**src/rtl/mem_router.sv**
```systemverilog
// Address-decoded memory router: one host port fanned out to N_TGT targets with in-order
// responses, bounded outstanding tracking, decode-error replies and a programming-mode quiesce.
module mem_router #(
   parameter int unsigned         MEM_W    = 32,
   parameter int unsigned         N_TGT    = 4,
   parameter int unsigned         MAX_OUT  = 4,
   parameter logic [N_TGT*32-1:0] TGT_BASE = '0,
   parameter logic [N_TGT*32-1:0] TGT_MASK = '0
) (
   input  logic                   clk,
   input  logic                   rst,
   input  logic                   set_programming_mode,
   output logic                   prog_idle_o,
   input  logic                   host_req_i,
   output logic                   host_gnt_o,
   input  logic [31:0]            host_addr_i,
   input  logic                   host_we_i,
   input  logic [MEM_W/8-1:0]     host_be_i,
   input  logic [MEM_W-1:0]       host_wdata_i,
   output logic                   host_rvalid_o,
   output logic                   host_err_o,
   output logic [MEM_W-1:0]       host_rdata_o,
   output logic [N_TGT-1:0]       tgt_req_o,
   input  logic [N_TGT-1:0]       tgt_gnt_i,
   output logic [31:0]            tgt_addr_o,
   output logic                   tgt_we_o,
   output logic [MEM_W/8-1:0]     tgt_be_o,
   output logic [MEM_W-1:0]       tgt_wdata_o,
   input  logic [N_TGT-1:0]       tgt_rvalid_i,
   input  logic [N_TGT-1:0]       tgt_err_i,
   input  logic [N_TGT*MEM_W-1:0] tgt_rdata_i,
   output logic                   spurious_o
);

   localparam int unsigned TgtW = $clog2(N_TGT + 1);
   localparam int unsigned CntW = $clog2(MAX_OUT + 1);
   localparam logic [TgtW-1:0] Derr   = TgtW'(N_TGT);
   localparam logic [CntW-1:0] CntMax = CntW'(MAX_OUT);
   localparam logic [CntW-1:0] CntOne = CntW'(1);

   logic [CntW-1:0]  out_cnt_q, out_cnt_d;
   logic [TgtW-1:0]  cur_tgt_q, cur_tgt_d;
   logic             derr_pend_q, derr_pend_d;
   logic             prog_q;
   logic             spurious_q, spurious_d;

   logic [TgtW-1:0]  dec_tgt;
   logic             dec_derr;
   logic             cur_derr;
   logic             cnt_nz;
   logic             sel_gnt;
   logic             cur_rvalid;
   logic             cur_err;
   logic [MEM_W-1:0] cur_rdata;
   logic             spur_hit;
   logic             drain_ok;
   logic             issue_ok;

   // Lowest-index match wins: scan downwards so the last hit is the lowest index.
   always_comb begin
      dec_tgt = Derr;
      for (int i = N_TGT - 1; i >= 0; i--) begin
         if ((host_addr_i & TGT_MASK[i*32 +: 32]) == TGT_BASE[i*32 +: 32]) begin
            dec_tgt = TgtW'(i);
         end
      end
   end

   assign dec_derr = (dec_tgt == Derr);
   assign cur_derr = (cur_tgt_q == Derr);
   assign cnt_nz   = (out_cnt_q != '0);

   always_comb begin
      cur_rvalid = 1'b0;
      cur_err    = 1'b0;
      cur_rdata  = '0;
      spur_hit   = 1'b0;
      for (int i = 0; i < N_TGT; i++) begin
         if (cur_tgt_q == TgtW'(i)) begin
            cur_rvalid = tgt_rvalid_i[i];
            cur_err    = tgt_err_i[i];
            cur_rdata  = tgt_rdata_i[i*MEM_W +: MEM_W];
         end
         if (tgt_rvalid_i[i] && ((cur_tgt_q != TgtW'(i)) || !cnt_nz)) begin
            spur_hit = 1'b1;
         end
      end
   end

   always_comb begin
      if (cur_derr) begin
         host_rvalid_o = derr_pend_q;
         host_err_o    = 1'b1;
         host_rdata_o  = '0;
      end else begin
         host_rvalid_o = cur_rvalid & cnt_nz;
         host_err_o    = cur_err & cnt_nz;
         host_rdata_o  = cnt_nz ? cur_rdata : '0;
      end
   end

   // A target switch may proceed in the cycle the last outstanding response drains.
   assign drain_ok = !cnt_nz || (dec_tgt == cur_tgt_q) ||
                     ((out_cnt_q == CntOne) && host_rvalid_o);
   assign issue_ok = host_req_i && !prog_q && (out_cnt_q < CntMax) && drain_ok;

   always_comb begin
      tgt_req_o = '0;
      sel_gnt   = 1'b0;
      for (int i = 0; i < N_TGT; i++) begin
         if (dec_tgt == TgtW'(i)) begin
            tgt_req_o[i] = issue_ok;
            sel_gnt      = tgt_gnt_i[i];
         end
      end
      host_gnt_o = issue_ok & (dec_derr | sel_gnt);
   end

   always_comb begin
      out_cnt_d = out_cnt_q;
      if (host_gnt_o && !host_rvalid_o) begin
         out_cnt_d = out_cnt_q + CntOne;
      end else if (!host_gnt_o && host_rvalid_o) begin
         out_cnt_d = out_cnt_q - CntOne;
      end
      cur_tgt_d   = host_gnt_o ? dec_tgt : cur_tgt_q;
      derr_pend_d = host_gnt_o & dec_derr;
      spurious_d  = spurious_q | spur_hit;
   end

   always_ff @(posedge clk or posedge rst) begin
      if (rst) begin
         out_cnt_q   <= '0;
         cur_tgt_q   <= '0;
         derr_pend_q <= 1'b0;
         prog_q      <= 1'b0;
         spurious_q  <= 1'b0;
      end else begin
         out_cnt_q   <= out_cnt_d;
         cur_tgt_q   <= cur_tgt_d;
         derr_pend_q <= derr_pend_d;
         prog_q      <= set_programming_mode;
         spurious_q  <= spurious_d;
      end
   end

   assign tgt_addr_o  = host_addr_i;
   assign tgt_we_o    = host_we_i;
   assign tgt_be_o    = host_be_i;
   assign tgt_wdata_o = host_wdata_i;
   assign spurious_o  = spurious_q;
   assign prog_idle_o = prog_q & !cnt_nz;

endmodule

```
**config.mk**
```make
export PLATFORM = asap7
export DESIGN_NAME = mem_router
export DESIGN_NICKNAME = d
export VERILOG_FILES = /design/src/rtl/mem_router.sv
export SDC_FILE = /design/constraint.sdc
export NUM_CORES = 1
export LEC_CHECK = 0
export BUFFER_PORTS_ARGS = -buffer_cell BUFx3_ASAP7_75t_R
export CAP_MARGIN = 40
export CORE_AREA = 1 1 10.2 10.4
export CORNER = TC
export CTS_CLUSTER_DIAMETER = 30
export CTS_CLUSTER_SIZE = 12
export DETAILED_ROUTE_END_ITERATION = 12
export DIE_AREA = 0 0 11.2 11.4
export GPL_TIMING_DRIVEN = 0
export PLACE_DENSITY = 0.7
export SYNTH_ARGS = -nofsm -noshare
export SYNTH_HDL_FRONTEND = slang
export SYNTH_SLANG_ARGS = --single-unit
```
**constraint.sdc**
```tcl
# times in ps, capacitances in fF
create_clock -name clk -period 290 [get_ports clk]
set_clock_uncertainty 20 [all_clocks]
set_input_delay 14.5 -clock clk [delete_from_list [all_inputs] [get_ports clk]]
set_output_delay 14.5 -clock clk [all_outputs]
set_load 2 [all_outputs]
```
==> impl_metrics.tcl, run 1 <==
set metrics [dict create \
    reg2reg_depth 8 \
    mostFrequentLayoutCell "BUFx3_ASAP7_75t_R" \
    htreeDepth 1 \
    reg2reg_from "out_cnt_q[2]" \
    crit_path_cell_trace "BUFx6f -> AND4x2 -> INVx3 -> OR2x2 -> FAx1 -> AND5x1 -> OAI21x1 -> AND4x2" \
    total_power_per_unit_cell_area_nw_per_um2 8721 \
    period_minus_slack_ps 327.1 \
    critPathKind "register to register" \
    post_synth_instance_area_sq_um 14.55 \
    numPlacedInstances 375 \
    maxCapViolations 0 \
    category_of_the_worst_setup_path_capture_point "register" \
    place_worst_setup_slack_ps -47.88 \
    grt_resource_usage_total_pct 5.802 \
    ctsLongestPathBuffers 2 \
    top_level_ports 323 \
    rsz0062_at_grt "true" \
    crit_path_end "out_cnt_q[1]" \
    num-nets-final 538 \
    dp_hpwl_microns 601.5 \
    post_synth_cell_types 26 \
    finalHoldViolCount 0 \
    yosysWarningCount 1 \
    violations_in_the_final_reports "negative setup slack" \
    fillers 449 \
    routed_wirelength_microns 649 \
    core_box_area_sq_um 83.78 \
    timing.rr.end "out_cnt_q[1]" \
    vias 1865 \
    place.port_buffers 147 \
    crit_fanout 5 \
    startpoint_type "register" \
    total_clock_buffers_created_by_cts 3 \
    cp_common_cell "AND4x2_ASAP7_75t_R" \
    drc_errors 0 \
    clk_transition_reported_paths_ps 12 \
    peakVddDrop_mv 1.873 \
    final_layout_size_suffix_gt1_share_pct 88.54 \
    cts_num_sinks 5 \
    fin_crit_sh_pct 112.8 \
    gr-total-overflow 0 \
    final-instance-count-excl-fill 391 \
    tightest_slew_ps 54.46 \
    starting_drc_count_in_detailed_routing 15 \
    gp_routability_congestion 0.5245 \
    max_freq_ghz 3.057 \
    avgRoutedWirePerCell_microns 1.660 \
    regToRegSetupSlack_ps -37 \
    final-setup-viol-count 2 \
    std_cell_rows 34 \
    layout_common_cells "156 x BUFx3_ASAP7_75t_R, 84 x BUFx2_ASAP7_75t_R, 34 x AND2x2_ASAP7_75t_R" \
    vias_per_cell 4.770 \
    slew_headroom_pct 82.98 \
    fp.dieW_microns 11.20 \
    synth_cells 154 \
    cts_root_buf "BUFx2_ASAP7_75t_R" \
    min-delay-path-class "primary input to register" \
    timing.critical_path.required_ps 287 \
    p_leak_nw 29.89 \
    synthesis.area_per_instance_sq_um 0.09449 \
    final.setup.worst_slack_ps -37.08 \
    global_route_wire_length_before_repair_microns 961 \
    worst_ep_arrival_time_ps 324 \
    grt_start_max_net_pins 11 \
    chipHeight_microns 11.40 \
    fp.dieArea_sq_um 127.7 \
    ys_seq_area_share_pct 13.03 \
    startpoint "out_cnt_q[2]" \
    worst_skew_pair.late_latency_ps 35 \
    antenna_violating_nets_post_route 0 \
    first_global_vias 2031 \
    slowest_stage "DFFASRHQNx1_ASAP7_75t_R" \
    cts_tree "built" \
    start_util_pct 17.37 \
    outcome "complete, but fails checks" \
    postSynthRegisterBits 5 \
    drt_pass1_iterations 2 \
    area_growth_syn_to_layout_pct 113.3 \
    final-max-slew-violation-count 0 \
    timing.critical_path.slowest_cell_delay_ps 58 \
    antenna_cells 0 \
]
-- critical path, delay by kind of cell, from the launching register on --
family / cells / cell delay (ps)
fa+ha+maj: 1 / 54
simple gates: 4 / 136
buf+inv: 2 / 31
compound gates: 1 / 8
flops: 1 / 58
-- cells by family after synthesis --
kind of cell	after synthesis	share of synthesized area, %
compound gates	7	5.711
xor+xnor	1	1.102
fa+ha+maj	1	1.403
buf+inv	87	44.09
flops	5	13.03
other cells	2	0.6012
simple gates	51	34.07
-- sequential cells by signal (all words and copies together), names as in the netlist --
name,cells
out_cnt_q,3
prog_q,1
spurious_o,1
-- metal layers --
metal	share of wire [%]	wire, microns	vias up	global-route usage [%]
M4	21	138	108	5.240
M6	0	0	0	0
M3	37	241	238	9.948
M1	-	-	738	-
M5	12	79	0	3.885
M2	29	190	781	9.986
M7	0	0	-	0
-- cell usage after synthesis, drive strengths merged --
master | n | area share (%)
AO21 | 1 | 0.60
INV | 7 | 2.1
AO221 | 2 | 2.0
OR4 | 2 | 1.4
DFFASRHQN | 5 | 13
AND5 | 3 | 2.4
BUF | 80 | 42
OA21 | 1 | 0.70
AO32 | 1 | 0.80
OR3 | 1 | 0.60
XOR2 | 1 | 1.1
TIELO | 1 | 0.30
AND2 | 34 | 20
NOR2 | 1 | 0.60
OR2 | 1 | 0.60
AOI21 | 1 | 0.80
TIEHI | 1 | 0.30
AND3 | 2 | 1.3
FA | 1 | 1.4
AND4 | 3 | 2.3
NAND3 | 4 | 4.4
OAI21 | 1 | 0.80
-- worst min path at each step --
stage                         startpoint  depth (start not counted)            to  slack [ps]
floorplan                            rst                          1  out_cnt_q[0]         -16
CTS                      tgt_rvalid_i[3]                          3    spurious_o           1
global placement    set_programming_mode                          1        prog_q          -1
global route             tgt_rvalid_i[0]                          3  out_cnt_q[1]         0.9
finish                   tgt_rvalid_i[0]                          3  out_cnt_q[1]           1
detailed placement  set_programming_mode                          1        prog_q          -1
-- where the power goes --
part           internal, mW  switching, mW  leakage (nW)  total [mW]
logic                 0.126         0.0879          28.7       0.214
clock network        0.0138        0.00799         0.273      0.0218
registers            0.0284        0.00691         0.951      0.0353
-- cell type report --
class | instances | area, sq um | share of cell area, %
Timing Repair Buffer | 160 | 13.89 | 44.76
Clock buffer | 4 | 0.2916 | 0.9394
Multi-Input combinational cell | 60 | 6.299 | 20.29
Tap cell | 68 | 1.983 | 6.388
Sequential cell | 5 | 1.895 | 6.106
Buffer | 79 | 5.992 | 19.30
Inverter | 7 | 0.3353 | 1.080
Tie cell | 8 | 0.3499 | 1.127
-- through the flow --
stage                     instance area [sq um]  utilization, %  setup TNS, ps  total power [mW]  hold slack [ps]
after global routing                      31.04           37.05         -61.41            0.2813           0.9361
final                                     31.04           37.05         -47.47            0.2707            1.468
after CTS                                 30.84           36.81         -57.70            0.2663            1.307
after detailed placement                  29.68           35.43         -75.09            0.2366           -1.248
after global placement                    29.68           35.43         -68.51            0.2350           -1.431
after floorplan                           14.84               -         -48.68            0.1583           -15.99
-- what timing repair did --
item | 4_1_cts | 5_1_grt
hold buffers | 7 | 0
setup endpoints to repair | 16 | 31
hold endpoints to repair | 10 | 0
pin swaps | 1 | 4
gates resized for setup | 0 | 3
setup buffers | 4 | 2
No activity file was read; power rests on OpenSTA's default activity.
==> inputs of run 2 (changes only) <==
--- a/constraint.sdc
+++ b/constraint.sdc
@@ -5,2 +5,2 @@
 set_output_delay 14.5 -clock clk [all_outputs]
-set_load 2 [all_outputs]
+set_load 1 [all_outputs]
==> run 2 against run 1 <==
The flow still finishes with violations (negative setup slack). Power fell by 6.9%. Routed wire length fell by 0.31%. Cell count fell by 0.26%. Global-route usage barely moved. Critical endpoint unchanged.
==> impl_metrics.tcl, run 2 (synthesized netlist as in run 1, its figures left out) <==
set metrics [dict create \
    top_level_ports 323 \
    place.port_buffers 147 \
    final-setup-viol-count 2 \
    core_box_area_sq_um 83.78 \
    fp.dieArea_sq_um 127.7 \
    startpoint "out_cnt_q[2]" \
    setup_tns_ps -45.29 \
    worst-path-buf-inv 2 \
    layout_common_cells "155 x BUFx3_ASAP7_75t_R, 84 x BUFx2_ASAP7_75t_R, 34 x AND2x2_ASAP7_75t_R" \
    fin_crit_sh_pct 111.8 \
    utilization_pct 36.95 \
    antenna_cells 0 \
    worst_hold_slack_ps 1.575 \
    global_route_wire_length_before_repair_microns 960 \
    reg2reg_depth 8 \
    grt_resource_usage_total_pct 5.796 \
    reg2reg_from "out_cnt_q[2]" \
    starting_drc_count_in_detailed_routing 17 \
    gr-total-overflow 0 \
    vias 1866 \
    slowest_stage "DFFASRHQNx1_ASAP7_75t_R" \
    gp_routability_congestion 0.5245 \
    critPathKind "register to register" \
    regToRegSetupSlack_ps -34 \
    timing.critical_path.slowest_cell_delay_ps 58 \
    total_power_per_unit_cell_area_nw_per_um2 8143 \
    stdcell_area_sq_um 30.95 \
    antenna_violating_nets_post_route 0 \
    tightest_slew_ps 55.95 \
    cp_common_cell "AND4x2_ASAP7_75t_R" \
    peakVddDrop_mv 1.858 \
    start_util_pct 17.37 \
    std_cell_rows 34 \
    avgRoutedWirePerCell_microns 1.659 \
    cts_root_buf "BUFx2_ASAP7_75t_R" \
    cts_tree "built" \
    dp_hpwl_microns 601.5 \
    area_growth_syn_to_layout_pct 112.7 \
    fp.dieW_microns 11.20 \
    final-instance-count-excl-fill 390 \
    crit_path_cell_trace "BUFx6f -> AND4x2 -> INVx3 -> OR2x2 -> FAx1 -> AND5x1 -> OAI21x1 -> AND4x2" \
    crit_path_end "out_cnt_q[1]" \
    mostFrequentLayoutCell "BUFx3_ASAP7_75t_R" \
    maxCapViolations 0 \
    place_worst_setup_slack_ps -47.88 \
    chipHeight_microns 11.40 \
    final-max-slew-violation-count 0 \
    fin_total_pwr_mw 0.2521 \
    min-delay-path-class "primary input to register" \
    max_freq_ghz 3.085 \
    drc_errors 0 \
    drt_pass1_iterations 2 \
    category_of_the_worst_setup_path_capture_point "register" \
    crit_fanout 5 \
    dpl_cell_area_sq_um 29.68 \
    worst_skew_pair.late_latency_ps 35 \
    finalHoldViolCount 0 \
    top_register "out_cnt_q" \
    fillers 448 \
    violations_in_the_final_reports "negative setup slack" \
    routed_wirelength_microns 647 \
    worst_path_dominant_cell_family "simple AND/OR/NAND/NOR gates" \
    outcome "complete, but fails checks" \
    rsz0062_at_grt "true" \
    timing.critical_path.required_ps 287 \
    cp.depth 8 \
    final.setup.worst_slack_ps -34.17 \
    vias_per_cell 4.785 \
    ctsLongestPathBuffers 2 \
    cts_num_sinks 5 \
    p_leak_nw 29.78 \
    clk_transition_reported_paths_ps 12 \
    htreeDepth 1 \
    startpoint_type "register" \
    period_minus_slack_ps 324.2 \
    timing.rr.end "out_cnt_q[1]" \
    largest_register_ffs 3 \
    grt_start_max_net_pins 11 \
    total_clock_buffers_created_by_cts 3 \
    num-nets-final 537 \
    worst_ep_arrival_time_ps 321 \
    slew_headroom_pct 82.52 \
    first_global_vias 2025 \
    numPlacedInstances 375 \
    final_layout_size_suffix_gt1_share_pct 88.51 \
]
[run 2: cell count changes in the layout (fill, tap and decap cells not counted), sizes merged]
cell,delta
BUF,-1
[run 2: final cells by class]
type / count / area [sq um] / share of cell area, %
buffer: 79 / 5.992 / 19.36
clock buffer: 4 / 0.2916 / 0.9421
inverter: 7 / 0.3353 / 1.083
multi-input combinational: 60 / 6.299 / 20.35
sequential: 5 / 1.895 / 6.123
tap: 68 / 1.983 / 6.406
tie: 8 / 0.3499 / 1.130
timing repair buffer: 159 / 13.81 / 44.61
[run 2: worst register-to-register path: stages, from the launching register on]
cell	delay, ps
DFFASRHQNx1_ASAP7_75t_R	58
BUFx6f_ASAP7_75t_R	23
AND4x2_ASAP7_75t_R	41
INVx3_ASAP7_75t_R	9
OR2x2_ASAP7_75t_R	24
FAx1_ASAP7_75t_R	54
AND5x1_ASAP7_75t_R	34
OAI21x1_ASAP7_75t_R	8
AND4x2_ASAP7_75t_R	34
[run 2: power by group]
part | internal [mW] | switching, mW
Sequential | 0.0284 | 0.00807
Clock | 0.0138 | 0.00799
Combinational | 0.123 | 0.0711
Total | 0.165 | 0.0871
[run 2: per-layer routing]
metal	vias up	routed length (microns)	GRT usage [%]
M7	-	0	0
M5	0	80	3.885
M4	110	138	5.240
M2	779	190	9.986
M3	241	237	9.925
M6	0	0	0
M1	736	-	-
[run 2: how the worst min path moves through the flow]
stage / startpoint / end / slack (ps) / depth (start not counted)
after floorplan: rst / out_cnt_q[0] / -16 / 1
after global placement: set_programming_mode / prog_q / -1 / 1
after detailed placement: set_programming_mode / prog_q / -1 / 1
after CTS: tgt_rvalid_i[3] / spurious_o / 1 / 3
after global routing: tgt_rvalid_i[3] / spurious_o / 1 / 3
final: tgt_rvalid_i[3] / spurious_o / 2 / 3
[run 2: what timing repair did]
action	CTS	global route
hold buffers	7	0
pin swaps	1	3
gates resized for setup	0	3
setup buffers	3	2
endpoints found under the hold margin	10	0
setup endpoints to repair	8	31
==> inputs of run 3 (changes only) <==
==> constraint.sdc (replaced) <==
# times in ps, capacitances in fF
create_clock -name clk -period 290 [get_ports clk]
set_clock_uncertainty 20 [all_clocks]
set_input_delay 58 -clock clk [delete_from_list [all_inputs] [get_ports clk]]
set_output_delay 58 -clock clk [all_outputs]
set_load 1 [all_outputs]
==> run 3 against run 2 <==
Sequential share of layout area fell by 0.89 points. Worst hold slack improved by 1.7 ps. Maximum frequency fell by 0.79%. Register-to-register slack got worse by 3 ps. Count of clock-buffer cells in the layout did not move. Combinational power rose by 41%. First-iteration DRC count rose by 12%. Die area did not move. Core utilization rose by 6.3 points. Clock power barely moved. The flow still finishes with violations (negative setup slack). Critical path type unchanged. Via count rose by 2.3%. Critical path depth did not move.
==> impl_metrics.tcl, run 3 (synthesized netlist as in run 1, its figures left out) <==
set metrics [dict create \
    finalHoldViolCount 0 \
    final_layout_size_suffix_gt1_share_pct 88.47 \
    net_switching_fraction_of_the_power_pct 31.79 \
    drc_errors 0 \
    final-setup-viol-count 36 \
    fp.dieW_microns 11.20 \
    violations_in_the_final_reports "negative setup slack" \
    fillers 416 \
    wl_m2_microns 191 \
    crit_path_cell_trace "BUFx6f -> AND4x2 -> INVx3 -> OR2x2 -> FAx1 -> AND5x1 -> OAI21x1 -> AND4x2" \
    slowest_stage "DFFASRHQNx1_ASAP7_75t_R" \
    antenna_violating_nets_post_route 0 \
    startpoint_type "register" \
    outcome "complete, but fails checks" \
    utilization_pct 43.26 \
    power.share.combinational_pct 82.6 \
    vias_per_cell 4.907 \
    clk_transition_reported_paths_ps 12 \
    p_leak_nw 41.05 \
    slew_headroom_pct 82.55 \
    rsz0062_at_grt "true" \
    ctsLongestPathBuffers 2 \
    chipHeight_microns 11.40 \
    worst_ep_arrival_time_ps 324 \
    cts_tree "built" \
    cp_common_cell "AND4x2_ASAP7_75t_R" \
    final.setup.worst_slack_ps -36.76 \
    critPathKind "register to register" \
    layout_common_cells "120 x BUFx3_ASAP7_75t_R, 77 x BUFx2_ASAP7_75t_R, 36 x BUFx6f_ASAP7_75t_R" \
    cts_num_sinks 5 \
    clock_power_share_pct 6.6 \
    drt_pass1_iterations 4 \
    global_route_wire_length_before_repair_microns 942 \
    area_growth_syn_to_layout_pct 149.1 \
    maxCapViolations 0 \
    globalRoutem3Util_pct 9.595 \
    first_global_vias 2000 \
    peakVddDrop_mv 2.080 \
    min-delay-path-class "primary input to register" \
    cts_root_buf "BUFx2_ASAP7_75t_R" \
    grt_start_max_net_pins 11 \
    top_level_ports 323 \
    tightest_slew_ps 55.84 \
    timing.critical_path.required_ps 287 \
    place.port_buffers 147 \
    total_clock_buffers_created_by_cts 3 \
    m3_wirelength_microns 275 \
    p_sw_mw 0.1050 \
    gr-total-overflow 0 \
    place_worst_setup_slack_ps -47.88 \
    timing.critical_path.slowest_cell_delay_ps 58 \
    m4_wirelength_microns 142 \
    avgRoutedWirePerCell_microns 1.774 \
    routed_wirelength_microns 690 \
    final-max-slew-violation-count 0 \
    period_minus_slack_ps 326.8 \
    grt_resource_usage_total_pct 5.698 \
    mostFrequentLayoutCell "BUFx3_ASAP7_75t_R" \
    fp.dieArea_sq_um 127.7 \
    gp_routability_congestion 0.5245 \
    power.sequential.fraction_pct 10.8 \
    worst_skew_pair.late_latency_ps 35 \
    grt_use_m2_pct 9.814 \
    top_register "out_cnt_q" \
    htreeDepth 1 \
    grt.busiest_layer "M2" \
    start_util_pct 17.37 \
    antenna_cells 0 \
    starting_drc_count_in_detailed_routing 19 \
    num-nets-final 536 \
    total_power_per_unit_cell_area_nw_per_um2 9110 \
    dp_hpwl_microns 601.5 \
    fin_crit_sh_pct 112.7 \
    core_box_area_sq_um 83.78 \
    power.internal_mw 0.2252 \
    setup_tns_ps -973.7 \
    max_freq_ghz 3.060 \
    vias 1909 \
    std_cell_rows 34 \
    largest_register_ffs 3 \
    ctsHoldBuffers 0 \
    category_of_the_worst_setup_path_capture_point "register" \
    crit_fanout 5 \
    use_m4_pct 5.367 \
    regToRegSetupSlack_ps -37 \
]
run 3: cell count changes in the layout (fill, tap and decap cells not counted), sizes merged:
cell,delta
BUF,-1
run 3: layer usage:
metal / vias up / share of wire (%)
M7: - / 0
M5: 2 / 12
M6: 0 / 0
M4: 108 / 21
M2: 826 / 28
M3: 239 / 40
M1: 734 / -
run 3: worst paths after layout:
kind | cells past startpoint | start | to
worst max register to register | 8 | out_cnt_q[2] | out_cnt_q[1]
worst min-delay path | 1 | set_programming_mode | prog_q
worst min register to register | 3 | spurious_o | spurious_o
max in group asynchronous | 2 | rst | out_cnt_q[2]
min in group asynchronous | 2 | rst | out_cnt_q[1]
worst max-delay path | 8 | out_cnt_q[2] | out_cnt_q[1]
run 3: worst max-delay path, delay by kind of cell, from the launching register on:
family	cells	cell delay (ps)
AND/OR/NAND/NOR	4	136
flip-flops	1	58
adder cells (fa/ha/maj)	1	54
buffers and inverters	2	31
AO/OA/AOI/OAI	1	8
run 3: power by group through the flow:
stage / clock, mW / combinational (mW) / sequential (mW)
global route: 0.0231 / 0.283 / 0.0360
floorplan: 0 / 0.108 / 0.0350
finish: 0.0217 / 0.273 / 0.0357
CTS: 0.0220 / 0.197 / 0.0335
detailed placement: 0 / 0.185 / 0.0356
global placement: 0 / 0.184 / 0.0355
run 3: per-stage QoR:
stage / std cells / hold WS (ps) / total power, mW / instance area (sq um)
floorplan: 160 / 27.51 / 0.1428 / 14.84
global placement: 375 / 42.07 / 0.2193 / 29.68
detailed placement: 375 / 42.25 / 0.2209 / 29.68
CTS: 385 / 2.967 / 0.2526 / 30.56
global route: 389 / 1.070 / 0.3419 / 36.25
finish: 389 / 3.285 / 0.3302 / 36.25
run 3: repair_timing:
item | CTS | global route
resized for setup | 1 | 90
pin swaps | 1 | 11
gates cloned | 0 | 3
endpoints found under the setup margin | 36 | 37
setup buffers | 6 | 2
run 3: area by class of cell:
cell class / instances / area [sq um] / share of cell area [%]
buffer: 79 / 6.663 / 18.38
clock buffer: 4 / 0.2916 / 0.8045
inverter: 7 / 0.3353 / 0.9252
multi-input combinational: 60 / 8.223 / 22.69
sequential: 5 / 1.895 / 5.229
tap: 68 / 1.983 / 5.471
tie: 8 / 0.3499 / 0.9654
timing repair buffer: 158 / 16.50 / 45.54
